[src/rtl/mic_pkg.sv]
// -----------------------------------------------------------------------------
// mic_pkg
// Shared definitions for the microphone frame path. The frame collector and the
// downstream adder-tree wrapper both use these.
//   NUM_CH   : microphone channels per frame
//   DATA_W   : sample width in bits (two's complement)
//   sample_t : one channel sample
//   frame_t  : one complete frame, element k is channel k
// -----------------------------------------------------------------------------
package mic_pkg;

    localparam int NUM_CH = 16;
    localparam int DATA_W = 23;

    typedef logic [DATA_W-1:0] sample_t;
    typedef sample_t           frame_t [NUM_CH];

endpackage : mic_pkg

[src/rtl/mic_frame_collector.sv]
// -----------------------------------------------------------------------------
// mic_frame_collector
// Collects a serial stream of channel samples into complete frames. Frames are
// handed to the adder tree as one parallel array. Two frame banks are used as a
// ping-pong pair, so one frame can fill while the other frame waits to be taken.
//
// Ports
//   clk, rst_n  : rising-edge clock, asynchronous active-low reset
//   s_valid     : serial sample valid
//   s_ready     : a sample can be accepted (the write bank is not full)
//   s_data      : channel sample, two's complement, stored unmodified
//   s_first     : marks the beat as channel 0 of a frame
//   m_valid     : a complete frame is presented on m_data
//   m_ready     : the adder tree takes the frame
//   m_data      : presented frame, element k is channel k
//   sync_err    : one-cycle pulse when a partial frame is discarded
//   frame_cnt   : count of frames handed off, wraps at 16 bits
// -----------------------------------------------------------------------------
module mic_frame_collector #(
    parameter int NUM_CH = mic_pkg::NUM_CH,
    parameter int DATA_W = mic_pkg::DATA_W
) (
    input  logic              clk,
    input  logic              rst_n,
    input  logic              s_valid,
    output logic              s_ready,
    input  logic [DATA_W-1:0] s_data,
    input  logic              s_first,
    output logic              m_valid,
    input  logic              m_ready,
    output logic [DATA_W-1:0] m_data [NUM_CH-1:0],
    output logic              sync_err,
    output logic [15:0]       frame_cnt
);

    localparam int              CNT_W   = (NUM_CH > 1) ? $clog2(NUM_CH) : 1;
    localparam logic [CNT_W-1:0] LAST_CH = CNT_W'(NUM_CH - 1);

    logic [DATA_W-1:0] bank [2][NUM_CH];
    logic [1:0]        full;
    logic [1:0]        full_nxt;
    logic              wr_sel;
    logic              rd_sel;
    logic [CNT_W-1:0]  ch_cnt;

    logic              accept;
    logic              consume;
    logic              last_beat;
    logic [CNT_W-1:0]  wr_ch;

    // Completion and consumption can never target the same bank: the write
    // bank is accepting, so it is not full, and the read bank is full.
    assign s_ready   = !full[wr_sel];
    assign m_valid   = full[rd_sel];
    assign accept    = s_valid && s_ready;
    assign consume   = m_valid && m_ready;

    // An s_first beat always lands in channel 0. Any partial frame already in
    // the write bank is overwritten from the start.
    assign wr_ch     = s_first ? '0 : ch_cnt;
    assign last_beat = accept && (wr_ch == LAST_CH);

    always_comb begin
        // NOTE: assign a default first so that every path drives full_nxt and
        // no latch is inferred.
        full_nxt = full;
        if (last_beat) full_nxt[wr_sel] = 1'b1;
        if (consume)   full_nxt[rd_sel] = 1'b0;
    end

    // NOTE: sequential state uses non-blocking assignments only, so every
    // flop samples values from before the edge.
    always_ff @(posedge clk or negedge rst_n) begin
        if (!rst_n) begin
            full      <= 2'b00;
            wr_sel    <= 1'b0;
            rd_sel    <= 1'b0;
            ch_cnt    <= '0;
            frame_cnt <= '0;
            sync_err  <= 1'b0;
        end else begin
            full     <= full_nxt;
            sync_err <= accept && s_first && (ch_cnt != '0);

            if (accept) begin
                if (wr_ch == LAST_CH) begin
                    ch_cnt <= '0;
                    wr_sel <= !wr_sel;
                end else begin
                    ch_cnt <= wr_ch + CNT_W'(1);
                end
            end

            if (consume) begin
                rd_sel    <= !rd_sel;
                frame_cnt <= frame_cnt + 16'd1;
            end
        end
    end

    // NOTE: the bank storage has no reset. The full flags alone define what
    // is valid, and the data is don't-care until a frame completes.
    always_ff @(posedge clk) begin
        if (accept) bank[wr_sel][wr_ch] <= s_data;
    end

    always_comb begin
        for (int k = 0; k < NUM_CH; k++) m_data[k] = bank[rd_sel][k];
    end

endmodule : mic_frame_collector

[config.mk]
export PLATFORM = asap7
export DESIGN_NAME = mic_frame_collector
export DESIGN_NICKNAME = d
export VERILOG_FILES = /design/src/rtl/mic_pkg.sv /design/src/rtl/mic_frame_collector.sv
export SDC_FILE = /design/constraint.sdc
export NUM_CORES = 1
export LEC_CHECK = 0
export BUFFER_PORTS_ARGS = -buffer_cell BUFx4_ASAP7_75t_R
export CAP_MARGIN = 20
export CORE_MARGIN = 1.2
export CORE_UTILIZATION = 45
export CORNER = BC
export DETAILED_ROUTE_END_ITERATION = 12
export PLACE_DENSITY = 0.66
export REMOVE_ABC_BUFFERS = 1
export SLEW_MARGIN = 30
export SYNTH_ARGS = -nofsm -noshare
export SYNTH_HDL_FRONTEND = slang
export SYNTH_SLANG_ARGS = --single-unit
[constraint.sdc]
# times in ps, capacitances in fF
create_clock -name clk -period 500 [get_ports clk]
set_input_delay 150 -clock clk [delete_from_list [all_inputs] [get_ports clk]]
set_output_delay 150 -clock clk [all_outputs]
set_load 0.5 [all_outputs]
==> metrics.yaml, run 1 <==
status: "completed"
cts.repair.resized: 0
p_per_area_nw_per_um2: 14900
grt_max_degree: 103
async_flop_share_pct: 3.29
hpwlAfterDp_um: 6860
numCtsBuffers: 41
fin_crit_ps: 464
clkTransAtPathRegs_ps: 15
path_buf_inv: 2
critPathMaxFanout: 102
avgViaCountPerCell: 7.08
routed-via-count: 31000
finalSetupTns_ps: 0
cts_tree: "done"
drtPass1Iterations: 4
portBuffers: 414
die_h_um: 35.3
pin_count: 415
synth_area_leader_cell: "DFFHQNx1"
wl_per_cell_um: 2.46
cts.sinks: 761
diodes: 0
reg2regPathDepth: 5
dieArea_um2: 1250
clock-root-buffer: "BUFx8"
max_clock_freq_ghz: 2.16
hp-class: "reg2reg"
ant_nets: 0
r2r_end: "bank[0][265]"
die_w_um: 35.3
grt_pass1_vias: 27400
drt_first_iter_violations: 693
fin_worst_skew_ps: 6.65
drive_gt1_share_pct: 25.4
whs_ps: 35.3
htree_levels: 2
rrSetupSlack_ps: 159
ys_seq_area_share_pct: 46.0
drcViolationCount: 0
finalSetupViolCount: 0
required_ps: 350
synth_seq_cells: 761
clkLatencyLatePin_ps: 74
grt_pass1_wl_um: 15900
clock_tree.buffer_depth: 3
synthDistinctLibCells: 32
routed_wl_um: 10800
crit_chain: "BUFx6f > NAND2x1 > OA21x2 > BUFx4"
hold_end: "bank[0][120]"
dp_cells: 4303
drv_slew: 0
rr_startpoint: "wr_sel"
critPathCaptureType: "output pin"
yosysWarnings: 1
syn_inst: 3829
hold_violations: 0
ir_drop_uv: 9440
grtUsageTotal_pct: 10.2
hold_start: "bank[0][120]"
start_util_pct: 45.4
slew-limit-headroom_pct: 34.3
post-cts-setup-buffers: 0
nNetsFinal: 4071
worst-setup-path-type: "reg2out"
synth_area_leaders: "DFFHQNx1 (44%), AO21x1 (10%), NOR2x1 (10%), NAND2x1 (8.8%), OA21x2 (8.8%)"
whs_path_depth: 1
area.growth.synth_to_final_pct: 9.02
pre_cts_ws_ps: 117
utilization_pct: 49.5
instances_no_fill: 4372
maxCapViolations: 0
fin_crit_sh_pct: 92.8
hold_buffers: 0
rows: 121
max_stage_delay_ps: 66
ys.flop_type: "DFFHQNx1"
cp_top_family: "flip-flops"
cp-start-kind: "register"
worst_pin_slew_ps: 210
grt_overflow: 0
arrival_ps: 314
slowest_stage: "DFFASRHQNx1"
yosysTopAreaCellShare_pct: 44.0
syn_area_per_cell_um2: 0.127
setup_slack_ps: 36.2
p_leak_uw: 0.390
gp_congestion: 0.545
core_area_um2: 1070
synth_area_um2: 487
grt_setup_unrepaired: "no"
-- stage by stage --
stage | instance area, µm² | total power, µW
floorplan | 457 | 5260
global placement | 515 | 6360
detailed placement | 515 | 6370
CTS | 531 | 7990
global route | 531 | 8190
finish | 531 | 7930
-- final cells by class --
cell class | count | area (µm²)
Timing Repair Buffer | 474 | 48.8
Clock inverter | 7 | 0.846
Sequential cell | 761 | 224
Inverter | 420 | 18.4
Tap cell | 303 | 8.84
Fill cell | 5671 | 541
Tie cell | 25 | 1.09
Multi-Input combinational cell | 2320 | 214
Clock buffer | 62 | 15.3
-- per-layer routing --
layer	vias up	global-route usage, %	wire [µm]
M7	-	0	0
M6	0	0	0
M5	0	1.75	263
M4	272	3.05	972
M3	1333	19.7	4920
M2	16900	25.3	4600
M1	12400	-	-
-- sequential cells by signal (all words and copies together) (netlist names) --
signal and cells:
wr_sel 1, ch_cnt 4, rd_sel 1, frame_cnt 16, sync_err 1, full 2, bank 736
-- report_power, final --
group / switching [µW] / internal (µW) / leakage [µW]
combinational: 1170 / 1530 / 0.273
sequential: 379 / 3190 / 0.101
clock: 813 / 850 / 0.0154
total: 2360 / 5570 / 0.390
-- layout by cell type (no fill, tap or decap) --
master        count
AND2x2           10
AND3x1           73
AND3x2            3
AND4x1            9
AND4x2            1
AND5x1            2
AO21x1          583
AO21x2           35
AOI21x1           6
BUFx12            1
BUFx16f          36
BUFx2             7
BUFx24            2
BUFx3            37
BUFx4           416
BUFx4f            9
BUFx6f           23
BUFx8             5
CKINVDCx6p67      1
DFFASRHQNx1      25
DFFHQNx1        736
INVx1           419
INVx2             2
INVx3             3
INVx6             2
NAND2x1         493
NAND3x2           2
NOR2x1          576
NOR3x1            1
OA211x2           1
OA21x2          420
OAI21x1          73
OAI22x1           1
OR2x2             2
OR3x1             6
OR4x1             5
OR5x1             4
TIEHIx1          25
XNOR2x2          14
-- kinds of logic (layout without fill, tap and decap cells) --
group,after synthesis,in the layout,synth area share (%)
AND/OR/NAND/NOR,1187,1187,21.5
AO/OA/AOI/OAI,1119,1119,21.9
flip-flops,761,761,46.0
buffers and inverters,747,963,10.1
XOR/XNOR,14,14,0.461
other,1,25,0.00897
-- worst register-to-register path, delay by kind of cell, from the launching register on --
kind / cells / stage delay [ps]
AOI/OAI and AO/OA: 2 / 84
DFF: 1 / 64
and+or+nand+nor: 3 / 182
-- synthesized netlist by cell type (14+ instances only) --
cell type / number
XNOR2x2: 14
OA21x2: 420
BUFx2: 197
BUFx6f: 67
NOR2x1: 576
INVx1: 418
BUFx3: 48
NAND2x1: 493
DFFHQNx1: 736
AO21x2: 35
AND3x1: 76
DFFASRHQNx1: 25
AO21x1: 583
OAI21x1: 73
-- worst max-delay path by stage --
stage	startpoint	to	slack, ps	cells past startpoint
floorplan	rd_sel	m_data[0]	-1553	1
global placement	s_first	bank[0][261]	119	6
detailed placement	s_first	bank[0][268]	117	6
CTS	rd_sel	m_data[162]	40	5
global route	rd_sel	m_data[61]	25	5
finish	rd_sel	m_data[209]	36	4
Note: power is estimated with default switching activity, not from simulation.
==> run 2, diff against run 1 <==
Settings changed: BUFFER_PORTS_ARGS -buffer_cell BUFx4_ASAP7_75t_R to -buffer_cell BUFx2_ASAP7_75t_R.
==> run 2 against run 1 <==
Wire length down 0.15%. Sequential share of layout area up 0.63 points. Cell area decreased by 1.5%. Maximum frequency decreased by 1.7%. Worst hold slack barely moved. Via count rose by 0.79%. Count of clock-buffer cells in the layout increased by 8. Die area unchanged. Largest cell class unchanged. Largest power group unchanged.
==> metrics.yaml, run 2 (synthesis results as in run 1) <==
avgViaCountPerCell: 7.12  # +0.54%
finalSetupViolCount: 0  # unchanged
hp-class: "reg2reg"
regArea_um2: 224  # unchanged
nNetsFinal: 4075  # +0.098%
hold_violations: 0  # unchanged
fin_crit_sh_pct: 94.4  # +1.6 points
nFillCells: 5633  # -0.67%
clkTransAtPathRegs_ps: 15  # about the same
arrival_ps: 322  # +8 ps
cp-start-kind: "register"
htree_levels: 2  # unchanged
worst-setup-path-type: "reg2out"
dieArea_um2: 1250  # unchanged
clock_tree.buffer_depth: 3  # unchanged
multi_input_area_um2: 214  # unchanged
reg.largest.list: "bank: 736 flops, frame_cnt: 16 flops, ch_cnt: 4 flops"
grt_max_degree: 77  # -25%
clkLatencyLatePin_ps: 77  # +3 ps
core_area_um2: 1070  # unchanged
wl_m2_um: 4580  # -0.43%
ir_drop_uv: 8820  # -6.6%
pin_count: 415  # unchanged
top_register: "bank"
max_clock_freq_ghz: 2.12  # -1.7%
grt_overflow: 0  # unchanged
largest_register_ffs: 736  # unchanged
critPathCaptureType: "output pin"
rows: 121  # unchanged
cts.sinks: 761  # unchanged
m3_length_um: 4890  # -0.55%
layout_commonest_cell: "DFFHQNx1"
grtUsageTotal_pct: 10.0  # -0.12 points
instances_no_fill: 4383  # +0.25%
drtPass1Iterations: 4  # unchanged
drive_gt1_share_pct: 25.6  # +0.23 points
cts_tree: "done"
wl_m4_um: 993  # +2.2%
drv_slew: 0  # unchanged
hpwlAfterDp_um: 6930  # +1.0%
setup_slack_ps: 28.2  # -8.07 ps
wl_per_cell_um: 2.45  # -0.40%
pre_cts_ws_ps: 115  # -2.37 ps
post-cts-setup-buffers: 0  # unchanged
slew-limit-headroom_pct: 37.1  # +2.8 points
worst_pin_slew_ps: 201  # -9.08 ps
routed-via-count: 31200  # +0.79%
p_per_area_nw_per_um2: 15200  # +1.8%
die_h_um: 35.3  # unchanged
p_leak_uw: 0.367  # -5.9%
grt_pass1_vias: 27200  # -0.68%
clock-root-buffer: "BUFx8"
routed_wl_um: 10700  # -0.15%
final_cell_mix: "DFFHQNx1 (736), AO21x1 (583), NOR2x1 (576)"
dp_cells: 4307  # +0.093%
numCtsBuffers: 41  # unchanged
start_util_pct: 45.4  # unchanged
grt_pass1_wl_um: 15700  # -0.99%
gp_congestion: 0.541  # -0.72%
required_ps: 350  # about the same
diodes: 0  # unchanged
drt_first_iter_violations: 751  # +8.4%
cts.repair.resized: 0  # unchanged
fin_crit_ps: 472  # +8.07 ps
portBuffers: 414  # unchanged
status: "completed"
grt_setup_unrepaired: "no"
finalSetupTns_ps: 0  # unchanged
hold_buffers: 0  # unchanged
critPathMaxFanout: 76  # -25%
ant_nets: 0  # unchanged
fin_worst_skew_ps: 8.32  # +1.67 ps
die_w_um: 35.3  # unchanged
area.growth.synth_to_final_pct: 7.42
maxCapViolations: 0  # unchanged
utilization_pct: 48.8  # -0.73 points
drcViolationCount: 0  # unchanged
run 2: cell types whose count changed in the layout (fill, tap and decap cells not counted), sizes merged:
cell | before | now
BUF | 536 | 548
CKINVDC | 1 | 0
run 2: worst max-delay path, stage by stage, from the launching register on:
cell	delay, ps
DFFASRHQNx1	65
BUFx6f	26
BUFx6f	24
NAND2x1	36
OA21x2	21
BUFx2	14
run 2: cell type report:
cell class                      count  share of cell area (%)
Clock buffer                       70                    3.62
Clock inverter                      6                   0.100
Tie cell                           25                   0.209
Tap cell                          303                    1.69
Multi-Input combinational cell   2320                    40.9
Sequential cell                   761                    42.8
Inverter                          420                    3.51
Timing Repair Buffer              478                    7.20
run 2: power by group:
part,internal [µW],switching [µW]
combinational,1310,1170
sequential,3190,379
clock,1070,832
total,5580,2380
run 2: routing by layer:
metal  GRT usage, %  part of all wire (%)
M6                0                     0
M5             1.77                   2.5
M2             25.2                    43
M7                0                     0
M4             2.69                   9.2
M3             19.5                    46
run 2: final timing paths:
path / from / to / slack (ps) / cells past startpoint
setup reg to reg: wr_sel / bank[1][275] / 157 / 5
hold reg to reg: bank[0][40] / bank[0][40] / 35 / 1
max in group asynchronous: rst_n / ch_cnt[1] / 389 / 1
hold / removal: bank[0][40] / bank[0][40] / 35 / 1
setup / recovery: rd_sel / m_data[245] / 28 / 5
min in group asynchronous: rst_n / frame_cnt[5] / 85 / 1
run 2: stage by stage:
stage          total power (µW)  hold WS (ps)  instance area (µm²)
2_1_floorplan              5260          34.3                  457
3_3_place_gp               6140          35.0                  504
3_5_place_dp               6150          35.2                  504
4_1_cts                    8000          35.6                  524
5_1_grt                    8200          36.0                  524
6_report                   7960          35.3                  524
==> run 3, diff against run 2 <==
Settings changed: RECOVER_POWER set to 25, TNS_END_PERCENT set to 100.
==> run 3 against run 2 <==
Wire length about the same. Core utilization down 0.077 points. Final cell count is the same. Non-clock buffer count stayed put. Sequential share of layout area rose by 0.068 points. Die area stayed put. Register-to-register slack worse by 53 ps. Critical path type unchanged. Largest cell class unchanged.
==> metrics.yaml, run 3 (synthesis results as in run 1) <==
pin_count: 415  # unchanged
placed_area_um2: 504  # unchanged
grtUsagem4_pct: 2.69  # unchanged
hold_violations: 0  # unchanged
htree_levels: 2  # unchanged
largest_register_ffs: 736  # unchanged
avgViaCountPerCell: 7.12  # about the same
cp_top_family: "flip-flops"
drtPass1Iterations: 4  # unchanged
layout_commonest_cell: "DFFHQNx1"
portBuffers: 414  # unchanged
dieArea_um2: 1250  # unchanged
post-cts-setup-buffers: 0  # unchanged
hp-class: "reg2reg"
routed-via-count: 31200  # -0.083%
fin_crit_ps: 477  # +5.52 ps
path_buf_inv: 3  # unchanged
cts.sinks: 761  # unchanged
ant_nets: 0  # unchanged
critPathCaptureType: "output pin"
drive_gt1_share_pct: 25.4  # -0.15 points
slowest_stage: "DFFASRHQNx1"
grt_pass1_vias: 27200  # unchanged
final_cell_mix: "DFFHQNx1 (736), AO21x1 (584), NOR2x1 (576)"
ir_drop_uv: 8840  # +0.20%
regArea_um2: 224  # unchanged
fin_worst_skew_ps: 7.80  # -0.516 ps
grt_overflow: 0  # unchanged
fin_crit_sh_pct: 95.5  # +1.1 points
hold_buffers: 0  # unchanged
grt_pass1_wl_um: 15700  # unchanged
drv_slew: 0  # unchanged
reg.largest.list: "bank: 736 flops, frame_cnt: 16 flops, ch_cnt: 4 flops"
m3_usage_pct: 19.5  # unchanged
gp_congestion: 0.541  # unchanged
worst-setup-path-type: "reg2out"
grt_setup_unrepaired: "no"
setup_slack_ps: 22.7  # -5.52 ps
die_w_um: 35.3  # unchanged
cts_tree: "done"
slew-limit-headroom_pct: 30.4  # -6.7 points
clkLatencyLatePin_ps: 77  # about the same
finalSetupViolCount: 0  # unchanged
core_area_um2: 1070  # unchanged
worst_pin_slew_ps: 223  # +21.4 ps
whs_ps: 35.4  # +0.0513 ps
max_clock_freq_ghz: 2.09  # -1.2%
numCtsBuffers: 41  # unchanged
grtUsageTotal_pct: 10.0  # unchanged
pre_cts_ws_ps: 115  # unchanged
grt-busiest-layer: "M2"
required_ps: 350  # about the same
nFillCells: 5640  # +0.12%
wl_per_cell_um: 2.45  # about the same
crit_chain: "BUFx6f > BUFx6f > NAND2x1 > OA21x2 > BUFx2"
clock-root-buffer: "BUFx8"
gr-usage-m2_pct: 25.2  # unchanged
start_util_pct: 45.4  # unchanged
maxCapViolations: 0  # unchanged
diodes: 0  # unchanged
p_leak_uw: 0.366  # -0.33%
die_h_um: 35.3  # unchanged
cp-start-kind: "register"
arrival_ps: 327  # +6 ps
p_per_area_nw_per_um2: 15200  # +0.14%
top_register: "bank"
cts.repair.resized: 0  # unchanged
area.growth.synth_to_final_pct: 7.25
fin_area_um2: 523  # -0.16%
drcViolationCount: 0  # unchanged
critPathMaxFanout: 76  # unchanged
hpwlAfterDp_um: 6930  # unchanged
clkTransAtPathRegs_ps: 15  # about the same
cpMostUsedCell: "BUFx6f"
drt_first_iter_violations: 720  # -4.1%
routed_wl_um: 10700  # about the same
grt_max_degree: 77  # unchanged
nNetsFinal: 4075  # unchanged
utilization_pct: 48.7  # -0.077 points
clock_tree.buffer_depth: 3  # unchanged
multi_input_area_um2: 214  # -0.14%
rows: 121  # unchanged
status: "completed"
max_stage_delay_ps: 65  # about the same
==> run 3: worst paths after layout <==
path                             start            to  slack [ps]  cells after the start
min in group asynchronous        rst_n  frame_cnt[5]          85                      1
hold / removal             bank[0][40]   bank[0][40]          35                      1
setup / recovery                rd_sel   m_data[243]          23                      5
hold reg to reg            bank[0][40]   bank[0][40]          35                      1
setup reg to reg                wr_sel   bank[0][87]         104                      5
max in group asynchronous        rst_n     ch_cnt[1]         389                      1
==> run 3: metal layers <==
metal,share of wire [%],wire (µm),vias up
M3,46,4890,1435
M2,43,4580,17000
M7,0,0,-
M5,2.6,274,0
M1,-,-,12400
M6,0,0,0
M4,9.3,997,284
==> run 3: metrics by stage <==
step	instances	power [µW]	TNS, ps
after floorplan	3526	5260	-601244
after global placement	4307	6140	0
after detailed placement	4307	6150	0
after CTS	4383	8000	0
after global routing	4383	8200	0
final	4383	7960	0
==> run 3: layout make-up <==
type	count	share of cell area, %
tie cells	25	0.209
flip-flops and latches	761	42.9
clock inverters	6	0.100
repair buffers	478	7.12
well taps	303	1.69
clock buffers	70	3.63
inverters	420	3.52
multi-input cells	2320	40.9
==> run 3: power by group <==
part           internal [µW]  total (µW)  switching, µW
sequential              3190        3570            378
clock                   1070        1910            832
combinational           1310        2480           1170
total                   5580        7960           2380
